`config.mk`:
```
export PLATFORM = asap7
export DESIGN_NAME = wb_cmd_master_flat
export DESIGN_NICKNAME = d
export VERILOG_FILES = /design/src/rtl/wb_cmd_master_if.sv /design/src/rtl/wb_cmd_master.sv /design/src/flat_wrapper.sv
export SDC_FILE = /design/constraint.sdc
export NUM_CORES = 1
export LEC_CHECK = 0
export ABC_AREA = 1
export BUFFER_PORTS_ARGS = -buffer_cell BUFx2_ASAP7_75t_R
export CORE_MARGIN = 1
export CORE_UTILIZATION = 43
export CORNER = TC
export CTS_BUF_LIST = BUFx16f_ASAP7_75t_R
export CTS_CLUSTER_SIZE = 8
export DETAILED_ROUTE_END_ITERATION = 6
export PLACE_DENSITY = 0.71
export SKIP_LAST_GASP = 1
export SYNTH_ARGS = -nofsm -noshare
export SYNTH_HDL_FRONTEND = slang
export SYNTH_SLANG_ARGS = --single-unit
```
`constraint.sdc`:
```
# times in ps, capacitances in fF
create_clock -name clk -period 500 [get_ports clk]
set_input_delay 25 -clock clk [delete_from_list [all_inputs] [get_ports clk]]
set_output_delay 25 -clock clk [all_outputs]
set_load 2 [all_outputs]
```
`src/rtl/wb_cmd_master_if.sv`:
```
// Command-stream and Wishbone B4 pipelined bus signals of wb_cmd_master.
// The master modport is the bus-master view; the slave modport drives commands and models the bus slave.
interface wb_cmd_master_if #(
    parameter int ADR_W = 11,
    parameter int DAT_W = 16
);
    logic             req_valid;
    logic             req_ready;
    logic             req_we;
    logic [ADR_W-1:0] req_adr;
    logic [DAT_W-1:0] req_dat;
    logic             rsp_valid;
    logic             rsp_we;
    logic [DAT_W-1:0] rsp_dat;
    logic             rsp_err;
    logic             wb_cyc;
    logic             wb_stb;
    logic             wb_we;
    logic [ADR_W-1:0] wb_adr;
    logic [DAT_W-1:0] wb_dat_o;
    logic [DAT_W-1:0] wb_dat_i;
    logic             wb_ack;
    logic             wb_stall;

    modport master (
        input  req_valid, req_we, req_adr, req_dat, wb_dat_i, wb_ack, wb_stall,
        output req_ready, rsp_valid, rsp_we, rsp_dat, rsp_err,
               wb_cyc, wb_stb, wb_we, wb_adr, wb_dat_o
    );

    modport slave (
        output req_valid, req_we, req_adr, req_dat, wb_dat_i, wb_ack, wb_stall,
        input  req_ready, rsp_valid, rsp_we, rsp_dat, rsp_err,
               wb_cyc, wb_stb, wb_we, wb_adr, wb_dat_o
    );
endinterface

```
`src/rtl/wb_cmd_master.sv`:
```
// Wishbone B4 pipelined single-beat master driven by a valid/ready command stream.
// Define WB_TIMEOUT_EN to abort transfers that see no ACK for TIMEOUT cycles.
module wb_cmd_master #(
    parameter int ADR_W   = 11,
    parameter int DAT_W   = 16,
    parameter int MAX_OUT = 4,
    parameter int TIMEOUT = 255
) (
    input  logic            clk,
    input  logic            reset,
    wb_cmd_master_if.master bus
);
    localparam logic [0:0] ST_IDLE = 1'b0;
    localparam logic [0:0] ST_BUS  = 1'b1;
    localparam logic [4:0] MAX_L   = 5'(MAX_OUT);

    generate
        if (MAX_OUT < 1 || MAX_OUT > 15 || TIMEOUT < 1) begin : g_bad_cfg
            $error("wb_cmd_master: MAX_OUT must be 1..15 and TIMEOUT at least 1");
        end
    endgenerate

    logic [0:0]       r_state;
    logic [3:0]       r_cnt;
    logic             r_stb;
    logic             r_we;
    logic [ADR_W-1:0] r_adr;
    logic [DAT_W-1:0] r_dat;
    logic             r_rsp_valid;
    logic             r_rsp_we;
    logic [DAT_W-1:0] r_rsp_dat;
    logic             r_rsp_err;

    logic             w_issue;
    logic             w_ack;
    logic             w_abort;
    logic             w_slot_ok;
    logic             w_room_ok;
    logic             w_dir_ok;
    logic             w_ready;
    logic             w_accept;
    logic [3:0]       w_cnt_nxt;
    logic             w_stb_nxt;
    logic [0:0]       w_state_nxt;

    assign w_issue   = r_stb & ~bus.wb_stall;
    // An ACK with nothing outstanding is a slave protocol error and is dropped.
    assign w_ack     = bus.wb_ack & (r_cnt != 4'd0);
    assign w_slot_ok = ~r_stb | w_issue;
    assign w_room_ok = (({1'b0, r_cnt} + {4'd0, r_stb}) < MAX_L);
    assign w_dir_ok  = (bus.req_we == r_we) | ((r_cnt == 4'd0) & ~r_stb);
    assign w_ready   = ~reset & ~w_abort & w_slot_ok & w_room_ok & w_dir_ok;
    assign w_accept  = bus.req_valid & w_ready;

`ifdef WB_TIMEOUT_EN
    localparam int TO_W = (TIMEOUT > 255) ? $clog2(TIMEOUT + 1) : 8;

    logic [TO_W-1:0] r_to_cnt;
    logic            w_to_run;

    assign w_to_run = (r_cnt != 4'd0) | r_stb;
    assign w_abort  = w_to_run & (r_to_cnt == TO_W'(TIMEOUT));

    // Cycles since the last bus progress while work is in flight.
    always_ff @(posedge clk or posedge reset) begin
        if (reset) begin
            r_to_cnt <= '0;
        end else if (w_abort || w_issue || w_ack || !w_to_run) begin
            r_to_cnt <= '0;
        end else begin
            r_to_cnt <= r_to_cnt + TO_W'(1);
        end
    end
`else
    assign w_abort = 1'b0;
`endif

    // Outstanding count, pending strobe and bus state for the next cycle.
    always_comb begin
        w_cnt_nxt   = r_cnt;
        w_stb_nxt   = r_stb;
        w_state_nxt = r_state;
        if (w_abort) begin
            w_cnt_nxt = 4'd0;
        end else if (w_issue && !w_ack) begin
            w_cnt_nxt = r_cnt + 4'd1;
        end else if (!w_issue && w_ack) begin
            w_cnt_nxt = r_cnt - 4'd1;
        end else begin
            w_cnt_nxt = r_cnt;
        end
        if (w_abort) begin
            w_stb_nxt = 1'b0;
        end else if (w_accept) begin
            w_stb_nxt = 1'b1;
        end else if (w_issue) begin
            w_stb_nxt = 1'b0;
        end else begin
            w_stb_nxt = r_stb;
        end
        // Leaving BUS on the edge that retires the last beat drops cyc right after the final ACK.
        case (r_state)
            ST_IDLE: begin
                if (w_accept) begin
                    w_state_nxt = ST_BUS;
                end else begin
                    w_state_nxt = ST_IDLE;
                end
            end
            ST_BUS: begin
                if ((w_cnt_nxt == 4'd0) && !w_stb_nxt) begin
                    w_state_nxt = ST_IDLE;
                end else begin
                    w_state_nxt = ST_BUS;
                end
            end
            default: w_state_nxt = ST_IDLE;
        endcase
    end

    // Bus-side state; address, data and direction only change on an accepted command.
    always_ff @(posedge clk or posedge reset) begin
        if (reset) begin
            r_state <= ST_IDLE;
            r_cnt   <= 4'd0;
            r_stb   <= 1'b0;
            r_we    <= 1'b0;
            r_adr   <= '0;
            r_dat   <= '0;
        end else begin
            r_state <= w_state_nxt;
            r_cnt   <= w_cnt_nxt;
            r_stb   <= w_stb_nxt;
            if (w_accept) begin
                r_we  <= bus.req_we;
                r_adr <= bus.req_adr;
                r_dat <= bus.req_dat;
            end
        end
    end

    // Response pulse; all outstanding beats share r_we since direction changes drain the bus.
    always_ff @(posedge clk or posedge reset) begin
        if (reset) begin
            r_rsp_valid <= 1'b0;
            r_rsp_we    <= 1'b0;
            r_rsp_dat   <= '0;
            r_rsp_err   <= 1'b0;
        end else if (w_abort) begin
            r_rsp_valid <= 1'b1;
            r_rsp_we    <= r_we;
            r_rsp_dat   <= '0;
            r_rsp_err   <= 1'b1;
        end else if (w_ack) begin
            r_rsp_valid <= 1'b1;
            r_rsp_we    <= r_we;
            r_rsp_dat   <= r_we ? '0 : bus.wb_dat_i;
            r_rsp_err   <= 1'b0;
        end else begin
            r_rsp_valid <= 1'b0;
            r_rsp_err   <= 1'b0;
        end
    end

    assign bus.req_ready = w_ready;
    assign bus.rsp_valid = r_rsp_valid;
    assign bus.rsp_we    = r_rsp_we;
    assign bus.rsp_dat   = r_rsp_dat;
    assign bus.rsp_err   = r_rsp_err;
    assign bus.wb_cyc    = (r_state == ST_BUS);
    assign bus.wb_stb    = r_stb;
    assign bus.wb_we     = r_we;
    assign bus.wb_adr    = r_adr;
    assign bus.wb_dat_o  = r_dat;
endmodule

```
`src/flat_wrapper.sv`:
```
// flat-port wrapper written by rule: the top's interface ports become plain ports
module wb_cmd_master_flat 
#(
    parameter int ADR_W   = 11,
    parameter int DAT_W   = 16,
    parameter int MAX_OUT = 4,
    parameter int TIMEOUT = 255
)
  (clk, reset, bus_req_valid, bus_req_we, bus_req_adr, bus_req_dat, bus_wb_dat_i, bus_wb_ack, bus_wb_stall, bus_req_ready, bus_rsp_valid, bus_rsp_we, bus_rsp_dat, bus_rsp_err, bus_wb_cyc, bus_wb_stb, bus_wb_we, bus_wb_adr, bus_wb_dat_o);
  wb_cmd_master_if #(.ADR_W(ADR_W), .DAT_W(DAT_W)) bus_i ();
  input  logic clk;
  input  logic reset;
  input wire logic [$bits(bus_i.req_valid)-1:0] bus_req_valid;
  input wire logic [$bits(bus_i.req_we)-1:0] bus_req_we;
  input wire logic [$bits(bus_i.req_adr)-1:0] bus_req_adr;
  input wire logic [$bits(bus_i.req_dat)-1:0] bus_req_dat;
  input wire logic [$bits(bus_i.wb_dat_i)-1:0] bus_wb_dat_i;
  input wire logic [$bits(bus_i.wb_ack)-1:0] bus_wb_ack;
  input wire logic [$bits(bus_i.wb_stall)-1:0] bus_wb_stall;
  output wire logic [$bits(bus_i.req_ready)-1:0] bus_req_ready;
  output wire logic [$bits(bus_i.rsp_valid)-1:0] bus_rsp_valid;
  output wire logic [$bits(bus_i.rsp_we)-1:0] bus_rsp_we;
  output wire logic [$bits(bus_i.rsp_dat)-1:0] bus_rsp_dat;
  output wire logic [$bits(bus_i.rsp_err)-1:0] bus_rsp_err;
  output wire logic [$bits(bus_i.wb_cyc)-1:0] bus_wb_cyc;
  output wire logic [$bits(bus_i.wb_stb)-1:0] bus_wb_stb;
  output wire logic [$bits(bus_i.wb_we)-1:0] bus_wb_we;
  output wire logic [$bits(bus_i.wb_adr)-1:0] bus_wb_adr;
  output wire logic [$bits(bus_i.wb_dat_o)-1:0] bus_wb_dat_o;
  assign bus_i.req_valid = bus_req_valid;
  assign bus_i.req_we = bus_req_we;
  assign bus_i.req_adr = bus_req_adr;
  assign bus_i.req_dat = bus_req_dat;
  assign bus_i.wb_dat_i = bus_wb_dat_i;
  assign bus_i.wb_ack = bus_wb_ack;
  assign bus_i.wb_stall = bus_wb_stall;
  assign bus_req_ready = bus_i.req_ready;
  assign bus_rsp_valid = bus_i.rsp_valid;
  assign bus_rsp_we = bus_i.rsp_we;
  assign bus_rsp_dat = bus_i.rsp_dat;
  assign bus_rsp_err = bus_i.rsp_err;
  assign bus_wb_cyc = bus_i.wb_cyc;
  assign bus_wb_stb = bus_i.wb_stb;
  assign bus_wb_we = bus_i.wb_we;
  assign bus_wb_adr = bus_i.wb_adr;
  assign bus_wb_dat_o = bus_i.wb_dat_o;
  wb_cmd_master #(.ADR_W(ADR_W), .DAT_W(DAT_W), .MAX_OUT(MAX_OUT), .TIMEOUT(TIMEOUT)) u_core (.clk(clk), .reset(reset), .bus(bus_i));
endmodule
```
==> summary.md, run 1 <==
| Metric | Value |
|---|---|
| Core area | around 80 um2 |
| CP Class | flop to flop |
| Num Clock Sinks | between 50 and 60 |
| Critical path launch point type | flop |
| Area leader, netlist | DFFASRHQNx1 |
| Vias in the first global route | ~2500 |
| Die extent in x | 11.13 um |
| Antenna Nets Post-Route | 0 |
| H-tree levels | 2 |
| Slew Viols, Final | 0 |
| Final hold violation count | 0 |
| Global-route wire length before repair | 1151 um |
| All-Layer GR Usage | 0.07221 |
| Reg2reg path depth | 8 |
| Area grow syn2layout | 33.35% |
| Synth top area share | 0.5505 |
| Max_cap viols | 0 |
| DR iter-0 viols | 92 |
| Final setup vio count | 0 |
| Postcts setup bufs | 0 |
| Vert. Die Dim | 11.13 um |
| Total length of routed wires | 736 um |
| Avg WL per Cell | 1.614 um |
| Hold buffers post-CTS | 0 |
| CTS tree | done |
| Setup TNS | 0 ps |
| Mapped Area | 35.81 um2 |
| Area contributors post-synth | DFFASRHQNx1, INVx1, AO21x1, AND3x1, AO22x1 |
| # fillers | 453 |
| Number of distinct library cells after synthesis | 23 |
| Period utilization | 0.7063 |
| Fmax | 2832 MHz |
| TritonCTS Buffers | 5 |
| Warnings from Yosys | 1 |
| Hold crit path type | input port to flop |
| Sequential area share after synthesis | 0.5505 |
| Min cycle time layout | between 300 and 400 ps |
| Ant diodes | 0 |
| Finished Layout Cells | roughly 460 |
| Die area | about 120 um2 |
| Total grt overflow | 0 |
| Critical path's largest stage delay | between 80 and 90 ps |
| Total power | between 500 and 600 uW |
| Top cell by count, worst path | NOR2x1 |
| Avg Inst Size Synth | approximately 0.14 um2 |
| Crit path required time | around 520 ps |
| I/O pin total | 99 |
| PwrDens | 12360 nW/um2 |
| Share of cells above drive strength 1 | 0.3051 |
| Drt first pass iters | 2 |
| RSZ-0062 raised after global routing | false |
| Later-pin clock latency in the skew report | 40 ps |
| Clock root cell | BUFx16f |
| Maximum root-to-sink buffer count | 2 |
| Nets | 439 |
| Via count | roughly 2700 |
| Largest net degree at the start of global routing | 53 |
| Initial Util | 0.4430 |
| Drc violations | 0 |
| Pleak | 29.97 nW |
| CP Capture Type | flop |
| #FFs+latches synth | 52 |
| Outcome | completed |
| Actual slew at the worst max-slew pin | 225.7 ps |
| Multi-input logic area | 12.23 um2 |
| DP HPWL | 547.8 um |
| Placed insts | 449 |
| Critical path data arrival time | 376 ps |
| Instance count of the mapped netlist | 248 |
| Clock Skews | between 3 and 4 ps |
| CP bufs+invs | 0 |
| Clock transition at the registers of the reported paths | approximately 12 ps |
| Slew headroom | 0.2947 |
| Crit-path slowest cell | OAI21x1 |
| Critical Path, Cell by Cell | NAND2x2, OAI21x1, NOR2x1, AOI21x1, NOR2x1, NAND2x1, NOR2x1, AOI21x1 |
| Cts repair resizes | 0 |
| Worst VDD drop | 3.840 mV |
| Hold path depth | 2 |
| Crit path depth | 8 |
| Vias/cell | 5.846 |
| Port Buffers | 97 |
| Largest fanout on the critical path | 24 |
| RD Place Congestion | 0.5333 |
| Crit-path leading delay family | simple AND/OR/NAND/NOR gates |
| Site Rows | 33 |
| FF+latch area | 19.71 um2 |
## cells in the final DEF, fill, tap and decap left out, drive strengths merged
master | synthesis | final
TIELO | 1 | 1
NAND2 | 10 | 10
AOI21 | 9 | 9
NAND3 | 1 | 1
BUF | 14 | 103
AND3 | 28 | 28
XOR2 | 3 | 3
TIEHI | 1 | 52
AO22 | 16 | 16
NOR2 | 13 | 13
AO31 | 1 | 1
AO21 | 29 | 29
OAI21 | 3 | 3
DFFASRHQN | 52 | 52
INV | 60 | 62
OR3 | 1 | 1
AND2 | 5 | 5
NOR3 | 1 | 1
## cells in the mapped netlist
| library cell | instances |
|---|---|
| AOI21x1 | 9 |
| NOR2x1 | 12 |
| BUFx3 | 3 |
| AO21x1 | 29 |
| NOR2x2 | 1 |
| NAND2x2 | 2 |
| AO22x1 | 16 |
| AO31x2 | 1 |
| OAI21x1 | 3 |
| TIELOx1 | 1 |
| NOR3x1 | 1 |
| XOR2x2 | 3 |
| INVx1 | 59 |
| BUFx2 | 10 |
| BUFx6f | 1 |
| AND3x1 | 28 |
| DFFASRHQNx1 | 52 |
| NAND2x1 | 8 |
| AND2x2 | 5 |
| INVx2 | 1 |
| TIEHIx1 | 1 |
| OR3x1 | 1 |
| NAND3x1 | 1 |
## where the power goes
| group | internal [mW] | leakage [nW] | total (mW) | switching (mW) |
|---|---|---|---|---|
| combinational | 0.114 | 18.6 | 0.261 | 0.147 |
| clock | 0.0707 | 2.71 | 0.114 | 0.0437 |
| sequential | 0.191 | 8.68 | 0.215 | 0.0237 |
| total | 0.376 | 30.0 | 0.590 | 0.214 |
## metal layers
layer / vias to the layer above / wire length, um / GRT usage
M6: 0 / 0 / 0
M3: 179 / 340 / 0.1375
M4: 71 / 70 / 0.02319
M5: 0 / 60 / 0.03935
M1: 1003 / - / -
M7: - / 0 / 0
M2: 1413 / 265 / 0.1563
## area by class of cell
type | count | area share
Tap cell | 66 | 0.04031
Timing Repair Buffer | 98 | 0.1499
Tie cell | 53 | 0.04855
Clock inverter | 2 | 0.003053
Multi-Input combinational cell | 120 | 0.2562
Clock buffer | 5 | 0.03359
Inverter | 60 | 0.05557
Sequential cell | 52 | 0.4128
## sequential cells by signal, indices dropped and copies added (netlist names)
| name | count |
|---|---|
| u_core.bus.wb_stb | 1 |
| u_core.r_cnt | 4 |
| u_core.bus.wb_dat_o | 16 |
| u_core.bus.wb_we | 1 |
| u_core.bus.rsp_we | 1 |
| u_core.bus.wb_cyc | 1 |
| u_core.bus.rsp_valid | 1 |
| u_core.bus.wb_adr | 11 |
| u_core.bus.rsp_dat | 16 |
## cell families (layout without fill, tap and decap cells)
logic type                Yosys count  after routing  synth area share
xor gates and xnor gates            3              3           0.01344
DFF                                52             52            0.5505
and+or+nand+nor                    59             59            0.1531
AOI/OAI and AO/OA                  58             58            0.1751
buffers and inverters              74            165            0.1055
other                               2             53          0.002443
## final timing paths
kind	from	to	slack, ps
worst max-delay path	u_core.r_cnt[0]	u_core.bus.wb_cyc	147
worst min-delay path	bus_wb_dat_i[6]	u_core.bus.rsp_dat[6]	4
worst max register to register	u_core.r_cnt[0]	u_core.bus.wb_cyc	147
worst min register to register	u_core.bus.rsp_we	u_core.bus.rsp_we	59
max in group asynchronous	reset	u_core.bus.wb_dat_o[11]	412
min in group asynchronous	reset	u_core.r_cnt[3]	37
## per-stage QoR
stage | utilization | hold slack (ps) | cell area (um2) | worst slack, ps
floorplan | - | 31.74 | 38.04 | 232.7
global placement | 0.5691 | 48.24 | 46.00 | 152.2
detailed placement | 0.5691 | 48.56 | 46.00 | 145.7
CTS | 0.5907 | 3.990 | 47.75 | 148.3
global route | 0.5907 | 2.809 | 47.75 | 126.7
finish | 0.5907 | 4.378 | 47.75 | 146.8
Power figures use the tool's default switching activity.
==> inputs of run 2 (changes only) <==
--- a/config.mk
+++ b/config.mk
@@ -13,7 +13,7 @@
 export CTS_BUF_LIST = BUFx16f_ASAP7_75t_R
 export CTS_CLUSTER_SIZE = 8
 export DETAILED_ROUTE_END_ITERATION = 6
-export PLACE_DENSITY = 0.71
+export PLACE_DENSITY = 0.73
 export SKIP_LAST_GASP = 1
 export SYNTH_ARGS = -nofsm -noshare
 export SYNTH_HDL_FRONTEND = slang
==> constraint.sdc (replaced) <==
# times in ps, capacitances in fF
create_clock -name clk -period 300 [get_ports clk]
set_input_delay 15 -clock clk [delete_from_list [all_inputs] [get_ports clk]]
set_output_delay 15 -clock clk [all_outputs]
set_load 2 [all_outputs]
==> summary.md, run 2 (same netlist as run 1, synthesis figures left out) <==
| Metric | Value |
|---|---|
| Outcome | completed |
| Drt first pass iters | 3 (+1) |
| Crit-path slowest cell | DFFASRHQNx1 |
| Vias/cell | 5.810 (-0.62%) |
| FF+latch area | 19.71 um2 (unchanged) |
| Initial Util | 0.4430 (unchanged) |
| Port Buffers | 97 (unchanged) |
| Core area | 80.83 um2 (unchanged) |
| Max_cap viols | 0 (unchanged) |
| Hold Path Sink | u_core.bus.wb_adr[1] |
| TritonCTS Buffers | 5 (unchanged) |
| Critical path data arrival time | 275 ps (-100 ps) |
| Total grt overflow | 0 (unchanged) |
| Hold crit path type | input port to flop |
| FF-to-FF Start | u_core.r_cnt[0] |
| Hold Startpoint | bus_req_adr[1] |
| DR WL M3 | 382 um (+12%) |
| Most frequent cells in the layout | BUFx2, INVx1, DFFASRHQNx1, TIEHIx1, AO21x1 |
| Die extent in x | 11.13 um (unchanged) |
| Vias in the first global route | 2679 (+5.1%) |
| Avg WL per Cell | 1.608 um (-0.35%) |
| Routed length on M4 | 68 um (-2.9%) |
| Ant diodes | 0 (unchanged) |
| CTS tree | done |
| Pre-CTS setup slack | 15.49 ps (-130.2 ps) |
| CP Class | flop to output pin |
| Critical path's largest stage delay | 75 ps (-11 ps) |
| R2r endpoint | u_core.bus.wb_dat_o[7] |
| Largest net degree at the start of global routing | 53 (unchanged) |
| CP bufs+invs | 2 (+2) |
| Period utilization | 0.9679 |
| Later-pin clock latency in the skew report | 40 ps (about the same) |
| Drc violations | 0 (unchanged) |
| Crit-path leading delay family | simple AND/OR/NAND/NOR gates |
| Leading cell type in the layout, fill and taps excluded | BUFx2 |
| Post-route cell area | 49.85 um2 (+4.4%) |
| Vert. Die Dim | 11.13 um (unchanged) |
| RD Place Congestion | 0.5305 (-0.53%) |
| Final setup vio count | 0 (unchanged) |
| R2R Setup Slk | 23 ps (-124 ps) |
| Critical Path, Cell by Cell | NOR2x1, NAND2x1, NAND3x1, NOR2x2, BUFx6f, BUFx2 |
| Share of cells above drive strength 1 | 0.3478 (+0.04270) |
| Min cycle time layout | 290.4 ps |
| Reg2reg path depth | 7 (-1) |
| DP HPWL | 572.8 um (+4.6%) |
| H-tree levels | 2 (unchanged) |
| Area grow syn2layout | 39.21% |
| Final hold violation count | 0 (unchanged) |
| Hold path depth | 3 (+1) |
| Placed cell area | 46.52 um2 (+1.1%) |
| Maximum root-to-sink buffer count | 2 (unchanged) |
| I/O pin total | 99 (unchanged) |
| Largest fanout on the critical path | 27 (+13%) |
| Antenna Nets Post-Route | 0 (unchanged) |
| Num Clock Sinks | 52 (unchanged) |
| Actual slew at the worst max-slew pin | 232.0 ps (+6.286 ps) |
| Die area | 123.8 um2 (unchanged) |
| Pleak | 32.58 nW (+8.7%) |
| Clock root cell | BUFx16f |
| Nets | 463 (+5.5%) |
| Final WS setup | 9.623 ps (-137.2 ps) |
| PwrDens | 20370 nW/um2 (+65%) |
| Clock Skews | 2.796 ps (-0.2667 ps) |
| Global-route wire length before repair | 1227 um (+6.6%) |
| DRT M2 WL | 261 um (-1.5%) |
| Multi-input logic area | 12.29 um2 (+0.48%) |
| DR iter-0 viols | 73 (-21%) |
| # fillers | 451 (-0.44%) |
| Worst VDD drop | 5.080 mV (+32%) |
| Total length of routed wires | 772 um (+4.9%) |
| All-Layer GR Usage | 0.07708 (+0.004866) |
| Hold slack | 6.927 ps (+2.549 ps) |
| CP Capture Type | output pin |
| Fmax | between 3000 and 4000 MHz |
| RSZ-0062 raised after global routing | false |
| Critical path launch point type | flop |
| Site Rows | 33 (unchanged) |
| Setup TNS | 0 ps (unchanged) |
| Crit path required time | 285 ps (-237 ps) |
| Util after Layout | 0.6167 (+0.02597) |
| Slew headroom | 0.2751 (-0.01964) |
| Slew Viols, Final | 0 (unchanged) |
| Clock transition at the registers of the reported paths | 13 ps (about the same) |
| Via count | 2789 (+4.6%) |
-- run 2: cell types whose count changed in the layout (fill, tap and decap cells not counted), sizes merged --
cell,before,now
BUF,103,127
-- run 2: final cells by class --
class | count | share of cell area
clock buffers | 5 | 0.03217
clock inverters | 2 | 0.002925
inverters | 60 | 0.05323
multi-input cells | 120 | 0.2466
flip-flops and latches | 52 | 0.3954
well taps | 66 | 0.03861
tie cells | 53 | 0.04650
repair buffers | 122 | 0.1846
-- run 2: worst max-delay path by stage --
stage | startpoint | endpoint | slack (ps) | cells after the start
5_1_grt | u_core.r_cnt[0] | bus_req_ready | 1 | 6
4_1_cts | u_core.r_cnt[2] | bus_req_ready | 2 | 6
2_1_floorplan | u_core.r_cnt[1] | u_core.bus.wb_adr[0] | 33 | 8
3_5_place_dp | u_core.r_cnt[1] | u_core.bus.wb_dat_o[4] | 15 | 7
3_3_place_gp | u_core.r_cnt[1] | u_core.bus.wb_dat_o[13] | 22 | 7
6_report | u_core.r_cnt[0] | bus_req_ready | 10 | 6
-- run 2: metrics by stage --
| step | power, mW | std cells |
|---|---|---|
| floorplan | 0.6759 | 299 |
| global placement | 0.8046 | 453 |
| detailed placement | 0.8104 | 453 |
| CTS | 1.011 | 477 |
| global route | 1.053 | 480 |
| finish | 1.016 | 480 |
-- run 2: worst reg2reg max path: stages, from the launching register on --
cell and delay [ps]:
DFFASRHQNx1 75, NOR2x1 31, NAND2x1 17, NAND3x1 21, NOR2x2 21, NAND2x1 23
BUFx6f 33, AO21x1 36
-- run 2: what timing repair did --
| action | in CTS | in global routing |
|---|---|---|
| setup endpoints to repair | 1 | 1 |
| setup buffers | 1 | 3 |
| hold buffers | 16 | 0 |
| resized for setup | 0 | 1 |
| pin swaps | 0 | 3 |
| endpoints found under the hold margin | 16 | 0 |
-- run 2: power breakdown --
group / switching (mW) / internal [mW] / leakage (nW) / total (mW)
Clock: 0.0751 / 0.118 / 2.71 / 0.193
Combinational: 0.257 / 0.211 / 21.2 / 0.468
Sequential: 0.0362 / 0.318 / 8.68 / 0.355
Total: 0.368 / 0.647 / 32.6 / 1.02
-- run 2: per-layer routing --
metal  share of wire  vias up  track usage
M6                 0        0            0
M3              0.49      172       0.1558
M7                 0        -            0
M2              0.34     1495       0.1623
M5             0.075        0      0.03935
M1                 -     1051            -
M4             0.088       71      0.02057
==> inputs of run 3 (changes only) <==
--- a/config.mk
+++ b/config.mk
@@ -7,13 +7,15 @@
 export LEC_CHECK = 0
 export ABC_AREA = 1
 export BUFFER_PORTS_ARGS = -buffer_cell BUFx2_ASAP7_75t_R
+export CELL_PAD_IN_SITES_DETAIL_PLACEMENT = 1
+export CELL_PAD_IN_SITES_GLOBAL_PLACEMENT = 1
 export CORE_MARGIN = 1
-export CORE_UTILIZATION = 43
+export CORE_UTILIZATION = 36
 export CORNER = TC
 export CTS_BUF_LIST = BUFx16f_ASAP7_75t_R
 export CTS_CLUSTER_SIZE = 8
 export DETAILED_ROUTE_END_ITERATION = 6
-export PLACE_DENSITY = 0.73
+export PLACE_DENSITY_LB_ADDON = 0.1
 export SKIP_LAST_GASP = 1
 export SYNTH_ARGS = -nofsm -noshare
 export SYNTH_HDL_FRONTEND = slang
==> summary.md, run 3 (same netlist as run 1, synthesis figures left out) <==
| Metric | Value |
|---|---|
| RSZ-0062 raised after global routing | false |
| Max_cap viols | 0 (unchanged) |
| Final setup vio count | 0 (unchanged) |
| Final WS setup | 13.40 ps (+3.778 ps) |
| Placed insts | 462 (+2.0%) |
| Global-route wire length before repair | 1342 um (+9.4%) |
| Later-pin clock latency in the skew report | 42 ps (about the same) |
| Setup TNS | 0 ps (unchanged) |
| All-Layer GR Usage | 0.07234 (-0.004742) |
| Most frequent cells in the layout | BUFx2, INVx1, DFFASRHQNx1, TIEHIx1, AO21x1 |
| Vias/cell | 5.644 (-2.9%) |
| CTS tree | done |
| Top Metal Used | M5 |
| FF-to-FF Start | u_core.r_cnt[1] |
| Maximum root-to-sink buffer count | 2 (unchanged) |
| Period utilization | 0.9553 (-0.01259) |
| Fmax | 3489 MHz (+1.3%) |
| Initial Util | 0.3708 (-0.07223) |
| H-tree levels | 2 (unchanged) |
| Nets | 462 (-0.22%) |
| Hold slack | 5.251 ps (-1.676 ps) |
| DP HPWL | 637.4 um (+11%) |
| Pleak | 32.09 nW (-1.5%) |
| Ant diodes | 0 (unchanged) |
| Reg2reg path depth | 7 (unchanged) |
| DRT M2 WL | 328 um (+26%) |
| Clock Skews | 3.329 ps (+0.5332 ps) |
| Site Rows | 36 (+9.1%) |
| Leading cell type in the layout, fill and taps excluded | BUFx2 |
| Finished Layout Cells | 486 (+1.3%) |
| Avg WL per Cell | 1.739 um (+8.1%) |
| Share of cells above drive strength 1 | 0.3430 (-0.004831) |
| Die extent in x | 11.97 um (+7.6%) |
| Area grow syn2layout | 38.93% |
| Largest fanout on the critical path | 11 (-59%) |
| DR WL M3 | 406 um (+6.3%) |
| Hold path depth | 3 (unchanged) |
| CP Capture Type | output pin |
| I/O pin total | 99 (unchanged) |
| DR iter-0 viols | 89 (+22%) |
| Total grt overflow | 0 (unchanged) |
| Pre-CTS setup slack | 20.72 ps (+5.225 ps) |
| Final hold violation count | 0 (unchanged) |
| Drt first pass iters | 3 (unchanged) |
| CP Class | flop to output pin |
| Critical path launch point type | flop |
| Hold crit path type | input port to flop |
| Core area | 96.58 um2 (+19%) |
| Vert. Die Dim | 11.97 um (+7.6%) |
| Clock transition at the registers of the reported paths | 13 ps (about the same) |
| Postcts setup bufs | 0 (-1) |
| Slew headroom | 0.2279 (-0.04716) |
| Num Clock Sinks | 52 (unchanged) |
| PwrDens | 20190 nW/um2 (-0.89%) |
| RD Place Congestion | 0.5155 (-2.8%) |
| Actual slew at the worst max-slew pin | 247.1 ps (+15.09 ps) |
| Critical path data arrival time | 272 ps (-4 ps) |
| Slew Viols, Final | 0 (unchanged) |
| Drc violations | 0 (unchanged) |
| Crit path required time | 285 ps (about the same) |
| Antenna Nets Post-Route | 0 (unchanged) |
| Total length of routed wires | 845 um (+9.5%) |
| Outcome | completed |
| Vias in the first global route | 2860 (+6.8%) |
| Largest net degree at the start of global routing | 53 (unchanged) |
| Hold Path Sink | u_core.bus.wb_dat_o[1] |
| Die area | 143.4 um2 (+16%) |
| Via count | 2743 (-1.6%) |
| Routed length on M4 | 48 um (-29%) |
| R2R Setup Slk | 21 ps (-2 ps) |
| R2r endpoint | u_core.bus.wb_adr[8] |
| Hold Startpoint | bus_req_dat[1] |
| TritonCTS Buffers | 5 (unchanged) |
| Port Buffers | 97 (unchanged) |
| Worst VDD drop | 6.155 mV (+21%) |
| Min cycle time layout | 286.6 ps (-3.778 ps) |
| Clock root cell | BUFx16f |
## run 3: changes by cell type in the layout (fill, tap and decap cells not counted)
| cell | delta |
|---|---|
| BUFx6f | -3 |
| INVx1 | +1 |
| NOR2x1 | +1 |
| NOR2x2 | -1 |
| BUFx3 | +2 |
## run 3: layout make-up
class	instances	area, um2
Fill cell	713	46.83
Sequential cell	52	19.71
Multi-Input combinational cell	120	12.23
Timing Repair Buffer	121	8.938
Inverter	60	2.654
Tie cell	53	2.318
Tap cell	72	2.100
Clock buffer	5	1.604
Clock inverter	3	0.1895
## run 3: critical path, stage by stage (launching register included)
cell         delay (ps)
DFFASRHQNx1          81
NOR2x1               34
NAND2x1              17
NAND3x1              16
NOR2x1               19
BUFx3                31
BUFx2                28
## run 3: through the flow
| stage | power, mW | util | area, um2 |
|---|---|---|---|
| finish | 1.005 | 0.5151 | 49.75 |
| global route | 1.046 | 0.5151 | 49.75 |
| CTS | 1.016 | 0.5151 | 49.75 |
| detailed placement | 0.8161 | 0.4845 | 46.79 |
| global placement | 0.8119 | 0.4845 | 46.79 |
| floorplan | 0.6759 | - | 38.04 |
## run 3: worst max-delay path by stage
stage                     from                    to  slack [ps]  cells past startpoint
3_5_place_dp   u_core.r_cnt[1]     u_core.bus.wb_cyc          21                      8
4_1_cts        u_core.r_cnt[1]         bus_req_ready          14                      6
3_3_place_gp   u_core.r_cnt[1]     u_core.bus.wb_cyc          25                      8
2_1_floorplan  u_core.r_cnt[1]  u_core.bus.wb_adr[0]          33                      8
5_1_grt        u_core.r_cnt[1]         bus_req_ready           3                      6
6_report       u_core.r_cnt[1]         bus_req_ready          13                      6
## run 3: layer usage
layer / vias up / GRT usage
M1: 1050 / -
M2: 1465 / 0.1540
M3: 160 / 0.1432
M4: 68 / 0.01993
M5: 0 / 0.03837
M6: 0 / 0
M7: - / 0
## run 3: report_power, final
group / leakage (nW) / switching [mW] / internal, mW
Combinational: 20.7 / 0.252 / 0.202
Clock: 2.74 / 0.0757 / 0.118
Sequential: 8.68 / 0.0381 / 0.318
Total: 32.1 / 0.366 / 0.638
## run 3: repair_timing
action	CTS	global route
hold buffers	16	0
gates resized for setup	0	0
endpoints found under the hold margin	16	0
